`src/rtl/imem_loader.sv`:
```
// Program loader that writes the instruction memory from a framed byte stream.
// Frame layout: a 4-byte big-endian word count, then the words, then an XOR checksum.
//
// state | meaning
// IDLE  | out of reset, core released, waiting for start
// HDR   | collecting the 4-byte word count
// DATA  | assembling words and writing them to imem
// CSUM  | waiting for the checksum byte
// DONE  | load good, core released
// ERR   | load bad, core held in reset
module imem_loader #(
    parameter int          IMEM_WORDS = 256,
    parameter logic [31:0] BASE_ADDR  = 32'h0000_0000
) (
    input  logic        clk,
    input  logic        resetN,
    input  logic        start,
    input  logic [7:0]  in_data,
    input  logic        in_valid,
    output logic        in_ready,
    output logic        imem_we,
    output logic [31:0] imem_addr,
    output logic [31:0] imem_wdata,
    output logic        cpu_resetN,
    output logic        busy,
    output logic        load_done,
    output logic        load_err
);

    localparam int IDX_W = $clog2(IMEM_WORDS + 1);

    typedef enum logic [2:0] {
        S_IDLE,
        S_HDR,
        S_DATA,
        S_CSUM,
        S_DONE,
        S_ERR
    } state_t;

    state_t             state;
    logic [1:0]         byte_cnt;
    logic [IDX_W-1:0]   word_idx;
    logic [IDX_W-1:0]   n_words;
    logic [7:0]         csum;
    logic [23:0]        shift_sr;

    logic               accept;
    logic [31:0]        shifted;
    logic [31:0]        idx_ext;
    logic [31:0]        n_ext;

    // Header count and data words share one shift register; each always spans exactly 4 bytes.
    assign accept  = in_valid & in_ready;
    assign shifted = {shift_sr, in_data};
    assign idx_ext = 32'(word_idx);
    assign n_ext   = 32'(n_words);

    always_ff @(posedge clk or negedge resetN) begin
        if (!resetN) begin
            state      <= S_IDLE;
            byte_cnt   <= 2'd0;
            word_idx   <= '0;
            n_words    <= '0;
            csum       <= 8'd0;
            shift_sr   <= 24'd0;
            in_ready   <= 1'b0;
            imem_we    <= 1'b0;
            imem_addr  <= 32'd0;
            imem_wdata <= 32'd0;
            cpu_resetN <= 1'b0;
            busy       <= 1'b0;
            load_done  <= 1'b0;
            load_err   <= 1'b0;
        end else begin
            imem_we <= 1'b0;
            if (start) begin
                // A byte accepted alongside start is deliberately dropped.
                state      <= S_HDR;
                byte_cnt   <= 2'd0;
                word_idx   <= '0;
                n_words    <= '0;
                csum       <= 8'd0;
                in_ready   <= 1'b1;
                busy       <= 1'b1;
                cpu_resetN <= 1'b0;
                load_done  <= 1'b0;
                load_err   <= 1'b0;
            end else begin
                case (state)
                    S_IDLE: cpu_resetN <= 1'b1;
                    S_HDR: begin
                        if (accept) begin
                            shift_sr <= shifted[23:0];
                            byte_cnt <= byte_cnt + 2'd1;
                            if (byte_cnt == 2'd3) begin
                                if (shifted > 32'(IMEM_WORDS)) begin
                                    state    <= S_ERR;
                                    load_err <= 1'b1;
                                    in_ready <= 1'b0;
                                    busy     <= 1'b0;
                                end else begin
                                    n_words <= shifted[IDX_W-1:0];
                                    state   <= (shifted == 32'd0) ? S_CSUM : S_DATA;
                                end
                            end
                        end
                    end
                    S_DATA: begin
                        if (accept) begin
                            shift_sr <= shifted[23:0];
                            csum     <= csum ^ in_data;
                            byte_cnt <= byte_cnt + 2'd1;
                            if (byte_cnt == 2'd3) begin
                                imem_we    <= 1'b1;
                                imem_addr  <= BASE_ADDR + (idx_ext << 2);
                                imem_wdata <= shifted;
                                word_idx   <= word_idx + IDX_W'(1);
                                if (idx_ext + 32'd1 == n_ext)
                                    state <= S_CSUM;
                            end
                        end
                    end
                    S_CSUM: begin
                        if (accept) begin
                            in_ready <= 1'b0;
                            busy     <= 1'b0;
                            if (in_data == csum) begin
                                state      <= S_DONE;
                                load_done  <= 1'b1;
                                cpu_resetN <= 1'b1;
                            end else begin
                                state    <= S_ERR;
                                load_err <= 1'b1;
                            end
                        end
                    end
                    S_DONE: ;
                    S_ERR:  ;
                    default: state <= S_IDLE;
                endcase
            end
        end
    end

endmodule

```
`config.mk`:
```
export PLATFORM = asap7
export DESIGN_NAME = imem_loader
export DESIGN_NICKNAME = d
export VERILOG_FILES = /design/src/rtl/imem_loader.sv
export SDC_FILE = /design/constraint.sdc
export NUM_CORES = 1
export LEC_CHECK = 0
export BUFFER_PORTS_ARGS = -buffer_cell BUFx4_ASAP7_75t_R
export CAP_MARGIN = 20
export CORE_MARGIN = 1.5
export CORE_UTILIZATION = 48
export CORNER = WC
export DETAILED_ROUTE_END_ITERATION = 7
export PLACE_DENSITY_LB_ADDON = 0.3
export SETUP_SLACK_MARGIN = 5.0
export SYNTH_ARGS = -nofsm -noshare
export SYNTH_HDL_FRONTEND = slang
export SYNTH_SLANG_ARGS = --single-unit
```
`constraint.sdc`:
```
# times in ps, capacitances in fF
create_clock -name clk -period 480 [get_ports clk]
set_clock_uncertainty 15 [all_clocks]
set_input_delay 48 -clock clk [delete_from_list [all_inputs] [get_ports clk]]
set_output_delay 48 -clock clk [all_outputs]
set_load 5 [all_outputs]
```
After elaboration in Yosys (flattened, before gate mapping):

Cells that the tools add are included.

* add/subtract/negate cells: 3
* multipliers: 0
* div/mod/pow operators: 0
* magnitude comparators: 1
* equal/unequal tests: 19
* shift-type cells: 0
* mux-type cells: 49
* bitwise operators: 3
* reduce and logical (&&, ||, !) cells: 24

Operators with widths (number)
* two-way mux 9 bit: 9
* > comparator 32 x 9 -> 1 bit, second input constant: 1
* zero test 32 bit: 1
* != test 3 bit, second input constant: 9
* two-way mux 3 bit: 8
* two-way mux 8 bit: 3
* two-way mux 1 bit: 22
* nonzero test 2 bit: 7
* one-hot mux 3 bit (4 select lines): 1
* AND reduction 3 bit: 4
* adder 9 x 1 -> 10 bit, second input constant: 1
* equality test 10 x 9 -> 1 bit: 1
* adder 9 x 1 -> 9 bit, second input constant: 1
* equality test 8 bit: 1
* AND reduction 4 bit: 2
* bitwise XOR 8 bit: 1
* AND reduction 7 bit: 1
* equality test 3 x 2 -> 1 bit, second input constant: 2
* equality test 3 bit, second input constant: 2
* two-way mux 2 bit: 3
* one-hot mux 1 bit (2 select lines): 3
* AND reduction 6 bit: 1
* nonzero test 3 bit: 2
* AND reduction 5 bit: 1
* 11 further kinds: 12

* register bits after elaboration: 101
* bits in latches: 0
* bits in writable memories: 0
* memory bits (read-only): 0
* bits of input ports: 12
* output and inout bits: 70
* memories kept: 0

Logic depth before layout (Yosys ltp):

Gate-level depths: netlist (run 1).

* depth after elaboration: 7
* gate-level depth with buffers: 11
* mapped depth without buffers: 7

Worst setup path after synthesis (run 1):

No wires, ideal clock.

* kind: register -> register
* start: register state[1]
* end: register word_idx[4]
* arrival: 456.8 ps
* data required time: 432.0 ps
* slack: -24.7 ps
* cell stages (with the launch flop): 12
* path buffers: 4
* clock period less this slack: 504.7 ps
* cells stage by stage: DFFASRHQNx1 > INVx3 > AND3x1 > BUFx3 > NAND2x2 > OR3x1 > BUFx6f > INVx4 > BUFx12f > AO21x1 > AO32x1 > BUFx3

* word-level cells in the longest chain between the ends: 3

Ends and longest elaborated chain
* start: declaration: RTL line 41 `state_t state;`
* start signal: assignment: RTL line 104 `state <= (shifted == 32'd0) ? S_CSUM : S_DATA;`
* equality test 3 x 2 -> 1 bit: RTL line 90 `case (state)`
* nonzero test 2 bit (no line)
* AND reduction 3 bit (no line)
* end signal: assignment: RTL line 118 `word_idx <= word_idx + IDX_W'(1);`
* end: declaration: RTL line 43 `logic [IDX_W-1:0] word_idx;`

Every way passes these cells.
A chain may end at the register's enable or synchronous reset.

Final worst setup path (run 1):

* start: register state[1]
* end: register imem_wdata[8]

* word-level cells in the longest chain between the ends: 2

Ends and longest elaborated chain
* equality test 3 x 2 -> 1 bit: RTL line 90
* AND reduction 4 bit (no line)
* end signal: assignment: RTL line 117 `imem_wdata <= shifted;`
* end: declaration: RTL line 23 `output logic [31:0] imem_wdata,`

Every way passes these cells.

==> results of run 1 <==
[metal layers]
| metal | routed length, um | GRT usage |
|---|---|---|
| M3 | 823 | 0.1629 |
| M4 | 151 | 0.01767 |
| M7 | 0 | 0 |
| M2 | 564 | 0.1717 |
| M6 | 0 | 0 |
| M5 | 48 | 0.02354 |
[logic make-up (layout without fill, tap and decap cells)]
group	after synthesis	after routing	synth area share
other cells	2	124	0.001097
buf+inv	128	205	0.1009
flops	101	101	0.4802
simple gates	171	171	0.1986
xor+xnor	27	27	0.05431
compound gates	120	120	0.1633
fa+ha+maj	1	1	0.001646
[area by class of cell]
class,instances,area (um^2),share of cell area
clock buffers,11,1.196,0.01246
clock inverters,5,0.9040,0.009422
inverters,74,3.324,0.03465
multi-input cells,319,33.32,0.3473
flip-flops and latches,101,38.29,0.3991
well taps,94,2.741,0.02857
tie cells,124,5.424,0.05653
repair buffers,115,10.75,0.1120
[flip-flops by register name (all words and copies together), names as in the netlist]
signal / count
cpu_resetN: 1
byte_cnt: 2
busy: 1
imem_wdata: 32
shift_sr: 24
word_idx: 9
state: 3
imem_addr: 9
n_words: 9
csum: 8
imem_we: 1
load_err: 1
load_done: 1
[synthesized netlist by cell type (all sizes together) (2+ instances only)]
master and instances:
AOI22 2, AND3 15, OA211 2, OR5 2, OR4 13, NAND3 2, AO32 7, DFFASRHQN 101
XOR2 4, NOR2 20, OR3 18, XNOR2 23, AND2 39, AOI21 24, OAI21 14, BUF 54
AO22 3, AND5 6, OR2 4, AND4 10, NAND2 41, INV 74, OA21 32, AO21 32
[placed cells by master, fill, tap and decap left out, types with 24 or more instances in the layout]
cell / netlist / final
BUFx4: 0 / 67
DFFASRHQNx1: 101 / 101
AND2x2: 39 / 39
OA21x2: 32 / 32
AOI21x1: 24 / 24
TIEHIx1: 1 / 101
BUFx2: 37 / 48
AO21x1: 32 / 32
INVx1: 72 / 72
NAND2x1: 40 / 40
[worst register-to-register path: cells and delay by family (launching register included)]
family / cells / stage delay, ps
AND/OR/NAND/NOR: 3 / 144
buffers and inverters: 3 / 132
flip-flops: 1 / 111
AO/OA/AOI/OAI: 1 / 39
[where the power goes]
group | internal, mW | switching (mW)
registers | 0.176 | 0.0186
logic | 0.0603 | 0.0823
clock network | 0.0402 | 0.0686
total | 0.276 | 0.169
[final timing paths]
kind / startpoint / end / cells past startpoint
min: in_data[7] / imem_wdata[7]$_DFFE_PN0P_ / 3
max in group asynchronous: resetN / imem_wdata[26]$_DFFE_PN0P_ / 4
max reg2reg: state[1]$_DFFE_PN0P_ / imem_wdata[8]$_DFFE_PN0P_ / 7
min reg2reg: imem_addr[3]$_DFFE_PN0P_ / imem_addr[3]$_DFFE_PN0P_ / 1
max: state[1]$_DFFE_PN0P_ / imem_wdata[8]$_DFFE_PN0P_ / 7
min in group asynchronous: resetN / imem_wdata[2]$_DFFE_PN0P_ / 4
[what timing repair did]
action                                  CTS  global route
endpoints found under the hold margin    68             0
endpoints found under the setup margin    0            14
hold buffers                             10             0
setup buffers                             0             2
==> flow_summary.yaml, run 1 <==
die:
  start_util: 0.4889
  rows: 47
  core_area_um2: 163.1
  die_w_um: 15.89
  io_pins: 82
  die_height_um: 15.89
  dieArea_um2: 252.4
timing:
  tightest_slew_ps: 154.4
  period_minus_slack_ps: 468.3
  relSlewSlack: 0.5175
  hold_slack_ps: 5.556
  fmax_mhz: 2135
  fin_ws_ps: 11.66
  finalCritPeriodShare: 0.9757
  setup_viol: 0
  slew_viol_final: 0
  tns_ps: 0
  report.final.hold_viol_count: 0
  rsz0062_at_grt: "yes"
clocking:
  cts_tree: "built"
  h-tree-depth: 3
  cts_root_buf: "BUFx4"
  clk_latency_ps: 100
  path_clk_slew_ps: 45
  max-clock-path-buffers: 2
  clkSinkCount: 101
  numCtsBuffers: 9
place:
  io_buffers: 58
  place_ws_ps: 17.76
  dp.cells: 815
  finalWeightedCongestion: 0.5450
  dpl.hpwl_um: 1198
  post_dp_cell_area_um2: 92.79
logic_synthesis:
  ys_seq_area_frac: 0.4802
  yosysWarnings: 1
  ys.flop_type: "DFFASRHQNx1"
  yosysTopAreaCell: "DFFASRHQNx1"
  synth.area.top_cells: "DFFASRHQNx1 48%, XNOR2x2 4.6%, NAND2x1 4.4%"
  syn_area_um2: 79.74
  async_reset_ff_frac: 1.000
  ys_types: 41
  yosys.area.top_type_share: 0.4802
  avgSynthCellArea_um2: 0.1450
  syn_inst: 550
  ys_seq_elements: 101
route:
  vias: 5526
  drc_errors: 0
  dr.first_iter.drc_count: 116
  detail_route.wl_per_cell_um: 1.883
  viasPerCell: 6.555
  routed_wl_um: 1587
  dr.pass1.iters: 4
  drt.antenna.violating_nets: 0
critical_path:
  crit_type: "flip-flop to flip-flop"
  cp-end-kind: "flip-flop"
  required_ps: 536
  critPathSlowestCell: "DFFASRHQNx1"
  cp-start-kind: "flip-flop"
  slowest_delay_ps: 111
  path_buf_inv: 3
  crit_family: "simple AND/OR/NAND/NOR gates"
  r2r_slack_ps: 12
  crit_path_cell_trace: "INVx3, AND3x1, NAND2x2, OR3x1, INVx5, BUFx2, OA21x2"
  worstPathArrival_ps: 524
  worstPathMaxFanout: 26
global_route:
  grt_pass1_vias: 5061
  gr-total-overflow: 0
  grtUsageTotal: 0.07728
  grt_start_max_net_pins: 48
  grt_pass1_wl_um: 2506
finish:
  layout.nets: 756
  nFillCells: 898
  area_growth_pct: 20.31
  final_area_um2: 95.94
  fin_util: 0.5882
  drive_gt1_frac: 0.3244
  stdcell_count: 843
  n_antenna_cell: 0
power:
  leakage_nw: 1110
  power.total_mw: 0.4470
  ir_drop_mv: 1.656
  powerDensity_nw_per_um2: 4659
run:
  drv_cap: 0
outcome:
  status: "finished, final reports clean"
min_path:
  min_path_type: "input pin to flip-flop"
Note: power is estimated with default switching activity, not from simulation.
==> inputs of run 2 (changes only) <==
CORE_ASPECT_RATIO = 1.25   (was unset)
==> run 2 against run 1 <==
Compared with the run above: hold slack improved by 1.3 ps; via count decreased by 2.2%; power about the same; sequential share of layout area barely moved; register-to-register slack gained 2 ps; sequential power is essentially flat; combinational power shrank 3%; final cell count rose by 0.95%; die area up 0.20%; critical path type unchanged; largest cell class unchanged; largest power group unchanged.
==> flow_summary.yaml, run 2 (synthesis results as in run 1) <==
timing:
  setup_viol: 0
  tns_ps: 0
  rsz0062_at_grt: "yes"
  period_minus_slack_ps: 466.2
  relSlewSlack: 0.5793
  report.final.hold_viol_count: 0
  hold_slack_ps: 6.875
  fin_ws_ps: 13.81
  tightest_slew_ps: 134.6
  fmax_mhz: 2145
  slew_viol_final: 0
  finalCritPeriodShare: 0.9712
finish:
  n_antenna_cell: 0
  largest_register_ffs: 32
  nFillCells: 863
  layout.nets: 754
  fin_util: 0.5934
  regArea_um2: 38.29
  multiInputGateArea_um2: 33.33
  largest-register: "imem_wdata"
  drive_gt1_frac: 0.3240
  area_growth_pct: 20.19
  reg.largest.list: "imem_wdata (32), shift_sr (24)"
  most-common-layout-cells: "101 x DFFASRHQNx1, 101 x TIEHIx1, 72 x INVx1"
die:
  dieArea_um2: 252.9
  die_w_um: 14.53
  die_height_um: 17.41
  io_pins: 82
  start_util: 0.4938
  rows: 52
  core_area_um2: 161.5
clocking:
  clk_latency_ps: 98
  h-tree-depth: 3
  cts_root_buf: "BUFx4"
  max-clock-path-buffers: 2
  numCtsBuffers: 9
  clkSinkCount: 101
  cts_tree: "built"
  path_clk_slew_ps: 44
route:
  drt.antenna.violating_nets: 0
  dr.pass1.iters: 4
  drc_errors: 0
  routed_wl_um: 1562
  detail_route.wl_per_cell_um: 1.835
  dr.first_iter.drc_count: 132
  viasPerCell: 6.348
  vias: 5402
global_route:
  grtUsageTotal: 0.07673
  grt_pass1_vias: 5217
  grt_start_max_net_pins: 50
  gr-total-overflow: 0
  grt_pass1_wl_um: 2524
critical_path:
  required_ps: 531
  crit_path_start: "word_idx[0]$_DFFE_PN0P_"
  worstPathArrival_ps: 517
  cp-end-kind: "flip-flop"
  r2r-start: "word_idx[0]$_DFFE_PN0P_"
  worstPathMaxFanout: 7
  crit_type: "flip-flop to flip-flop"
  r2r_slack_ps: 14
  cp-start-kind: "flip-flop"
run:
  drv_cap: 0
power:
  powerDensity_nw_per_um2: 4667
  leakage_nw: 1110
  ir_drop_mv: 1.747
min_path:
  min_path_type: "input pin to flip-flop"
  min_from: "in_data[0]"
outcome:
  status: "finished, final reports clean"
place:
  dpl.hpwl_um: 1204
  finalWeightedCongestion: 0.5482
  place_ws_ps: 15.18
  io_buffers: 58
run 2: worst max-delay path: stages (launching register included):
cell	delay, ps
DFFASRHQNx1	113
BUFx6f	43
OR3x1	50
MAJx2	45
AO32x1	44
AND5x1	36
AO32x1	59
AOI22x1	28
run 2: worst paths after layout:
path,end,cells after the start
worst min-delay path,imem_wdata[0]$_DFFE_PN0P_,3
min in group asynchronous,imem_wdata[0]$_DFFE_PN0P_,4
worst max register to register,state[2]$_DFFE_PN0P_,7
worst max-delay path,state[2]$_DFFE_PN0P_,7
max in group asynchronous,imem_wdata[12]$_DFFE_PN0P_,4
worst min register to register,imem_addr[10]$_DFFE_PN0P_,1
run 2: area by class of cell:
type,instances,area share
inverter,74,0.03469
sequential,101,0.3995
clock inverter,4,0.003803
timing repair buffer,113,0.1109
tap,104,0.03164
clock buffer,12,0.01506
tie,124,0.05660
multi-input combinational,319,0.3478
run 2: per-layer routing:
| layer | routed length [um] | global-route usage |
|---|---|---|
| M4 | 90 | 0.01513 |
| M5 | 51 | 0.02378 |
| M6 | 0 | 0 |
| M7 | 0 | 0 |
| M3 | 872 | 0.1726 |
| M2 | 547 | 0.1586 |
run 2: what timing repair did:
item                                    in CTS  in global routing
endpoints found under the hold margin       73                  0
endpoints found under the setup margin       0                 19
hold buffers                                11                  0
setup buffers                                0                  1
run 2: metrics by stage:
stage | std cells | power [mW] | instance area [um^2]
floorplan | 672 | 0.2966 | 85.15
global placement | 823 | 0.3349 | 92.92
detailed placement | 823 | 0.3368 | 92.92
CTS | 850 | 0.4473 | 95.63
global route | 851 | 0.4635 | 95.83
finish | 851 | 0.4473 | 95.83
run 2: power breakdown:
group / total (mW) / internal [mW] / switching (mW)
sequential: 0.197 / 0.176 / 0.0206
clock: 0.113 / 0.0467 / 0.0658
combinational: 0.138 / 0.0586 / 0.0784
total: 0.447 / 0.281 / 0.165
==> inputs of run 3 (changes only) <==
ABC_AREA = 1   (was unset)
==> run 3 against run 2 <==
Compared with the run above: core utilization fell by 0.43 points; sequential power increased by 71%; synthesized area about the same; largest power group is now combinational cells; critical path type unchanged; final area fell by 0.73%; via count down 4.1%; highest routed layer unchanged; power up 99%.
==> flow_summary.yaml, run 3 <==
finish:
  layout.nets: 771
  drive_gt1_frac: 0.2165
  area_growth_pct: 19.22
  most-common-layout-cells: "114 x INVx1, 101 x DFFASRHQNx1, 101 x TIEHIx1"
  n_antenna_cell: 0
  largest-register: "imem_wdata"
  nFillCells: 837
  reg.largest.list: "imem_wdata (32), shift_sr (24)"
  layout_commonest_cell: "INVx1"
  fin_util: 0.5891
  largest_register_ffs: 32
route:
  viasPerCell: 5.982
  detail_route.wl_per_cell_um: 1.680
  routed_wl_um: 1455
  vias: 5180
  dr.first_iter.drc_count: 129
  drt.antenna.violating_nets: 0
  drc_errors: 0
  dr.pass1.iters: 4
power:
  clockPowerShare: 0.118
  p_int_mw: 0.5300
  powerDensity_nw_per_um2: 9369
  ir_drop_mv: 2.703
  p_seq_frac: 0.377
  pwr-share-comb: 0.504
  switching_share: 0.4044
  leakage_nw: 846.9
  power.switching_mw: 0.3604
place:
  io_buffers: 58
  finalWeightedCongestion: 0.5441
  place_ws_ps: -0.02107
  dpl.hpwl_um: 1121
logic_synthesis:
  ys.flop_type: "DFFASRHQNx1"
  async_reset_ff_frac: 1.000
  synth.area.top_cells: "DFFASRHQNx1 48%, NOR2x1 7.3%, AO21x1 6.8%"
  synth_xor_area_frac: 0.03417
  synth_comb_area_leader: "simple AND/OR/NAND/NOR gates"
  syn_area_um2: 79.80
  ys_seq_area_frac: 0.4798
  synth_most_common_cell: "INVx1"
  avgSynthCellArea_um2: 0.1376
  yosysWarnings: 1
  netlist_top_cells_count: "115 x INVx1, 101 x DFFASRHQNx1, 67 x NOR2x1"
  syn_inst: 580
  ys_types: 34
  ys_seq_elements: 101
  synth_fa_ha_area_frac: 0
  yosysTopAreaCell: "DFFASRHQNx1"
  synth_compound_area_frac: 0.1493
  synth_simple_gate_area_frac: 0.2083
  yosys.area.top_type_share: 0.4798
timing:
  setup_viol: 0
  slew_viol_final: 0
  period_minus_slack_ps: 474.0
  rsz0062_at_grt: "yes"
  fin_ws_ps: 5.995
  relSlewSlack: 0.5170
  finalCritPeriodShare: 0.9875
  fmax_mhz: 2110
  tightest_slew_ps: 154.6
  report.final.hold_viol_count: 0
critical_path:
  required_ps: 536
  cp-end-kind: "flip-flop"
  worstPathArrival_ps: 530
  worstPathMaxFanout: 3
  crit_type: "flip-flop to flip-flop"
  cp-start-kind: "flip-flop"
global_route:
  gr-total-overflow: 0
  grt_pass1_wl_um: 2377
  grt_start_max_net_pins: 41
  grt_pass1_vias: 4848
  grtUsageTotal: 0.07181
die:
  io_pins: 82
  core_area_um2: 161.5
  start_util: 0.4941
  die_w_um: 14.53
  dieArea_um2: 253.1
  rows: 52
  die_height_um: 17.42
clocking:
  cts_tree: "built"
  clk_latency_ps: 98
  cts_root_buf: "BUFx4"
  numCtsBuffers: 9
  path_clk_slew_ps: 40
  h-tree-depth: 3
  clkSinkCount: 101
  max-clock-path-buffers: 2
outcome:
  status: "finished, final reports clean"
run:
  drv_cap: 0
min_path:
  min_path_type: "input pin to async pin"
run 3: cell types whose count changed in the layout (fill, tap and decap cells not counted), moves of 13 or more:
cell,before,now
AOI21x1,24,11
NOR2x1,20,67
BUFx2,45,32
AO21x1,31,62
AND2x2,39,5
OR3x1,18,3
OR4x1,13,0
INVx1,72,114
OA21x2,32,5
XNOR2x2,23,0
XOR2x2,4,17
run 3: critical path: stages (launching register included):
cell and delay, ps:
DFFASRHQNx1 120, BUFx3 47, BUFx6f 26, OAI21x1 27, INVx1 22, OAI21x1 23
NAND2x1 19, NOR3x1 25, NAND3x1 23, BUFx3 33, NOR3x1 26, OAI21x1 21
NAND2x1 20
run 3: worst paths after layout:
| path | startpoint | endpoint | slack [ps] | cells past startpoint |
|---|---|---|---|---|
| setup / recovery | word_idx[0]$_DFFE_PN0P_ | state[0]$_DFFE_PN0P_ | 6 | 12 |
| hold / removal | resetN | imem_addr[4]$_DFFE_PN0P_ | 2 | 3 |
| setup reg to reg | word_idx[0]$_DFFE_PN0P_ | state[0]$_DFFE_PN0P_ | 6 | 12 |
| hold reg to reg | load_err$_DFFE_PN0P_ | load_err$_DFFE_PN0P_ | 70 | 1 |
| max in group asynchronous | resetN | word_idx[5]$_DFFE_PN0P_ | 305 | 4 |
| min in group clk | in_data[2] | imem_wdata[2]$_DFFE_PN0P_ | 5 | 3 |
run 3: power groups by stage:
stage                     logic (mW)  registers [mW]  clock network (mW)
after floorplan                0.334           0.338                   0
after global placement         0.443           0.341                   0
after detailed placement       0.446           0.342                   0
after CTS                      0.450           0.337               0.107
after global routing           0.471           0.341               0.113
final                          0.450           0.336               0.105
run 3: metal layers:
layer | global-route usage | wire length, um
M6 | 0 | 0
M5 | 0.01655 | 34
M7 | 0 | 0
M2 | 0.1534 | 512
M3 | 0.1561 | 782
M4 | 0.02168 | 126
run 3: cells by family after synthesis:
group,after synthesis
other cells,2
simple gates,167
compound gates,116
buf+inv,177
xor+xnor,17
flops,101
run 3: final cells by class:
type / instances / area, um^2 / share of cell area
inverters: 120 / 5.409 / 0.05686
multi-input cells: 300 / 31.45 / 0.3306
clock inverters: 2 / 0.2041 / 0.002146
clock buffers: 12 / 1.400 / 0.01471
flip-flops and latches: 101 / 38.29 / 0.4025
repair buffers: 103 / 9.929 / 0.1044
tie cells: 124 / 5.424 / 0.05701
well taps: 104 / 3.033 / 0.03188
run 3: what timing repair did:
| item | CTS | global route |
|---|---|---|
| setup endpoints to repair | 2 | 11 |
| hold buffers | 13 | 1 |
| pin swaps | 4 | 12 |
| endpoints found under the hold margin | 66 | 1 |
| setup buffers | 2 | 2 |
| resized for setup | 4 | 8 |
run 3: through the flow:
stage | cells | hold WS, ps | total power [mW] | instance area, um^2 | TNS, ps
2_1_floorplan | 702 | 4.752 | 0.6722 | 85.13 | 0
3_3_place_gp | 834 | 70.83 | 0.7832 | 91.71 | 0
3_5_place_dp | 834 | 72.33 | 0.7883 | 91.71 | -0.02107
4_1_cts | 863 | 2.606 | 0.8943 | 94.61 | 0
5_1_grt | 866 | 0.9203 | 0.9262 | 95.13 | -13.83
6_report | 866 | 1.535 | 0.8913 | 95.13 | 0
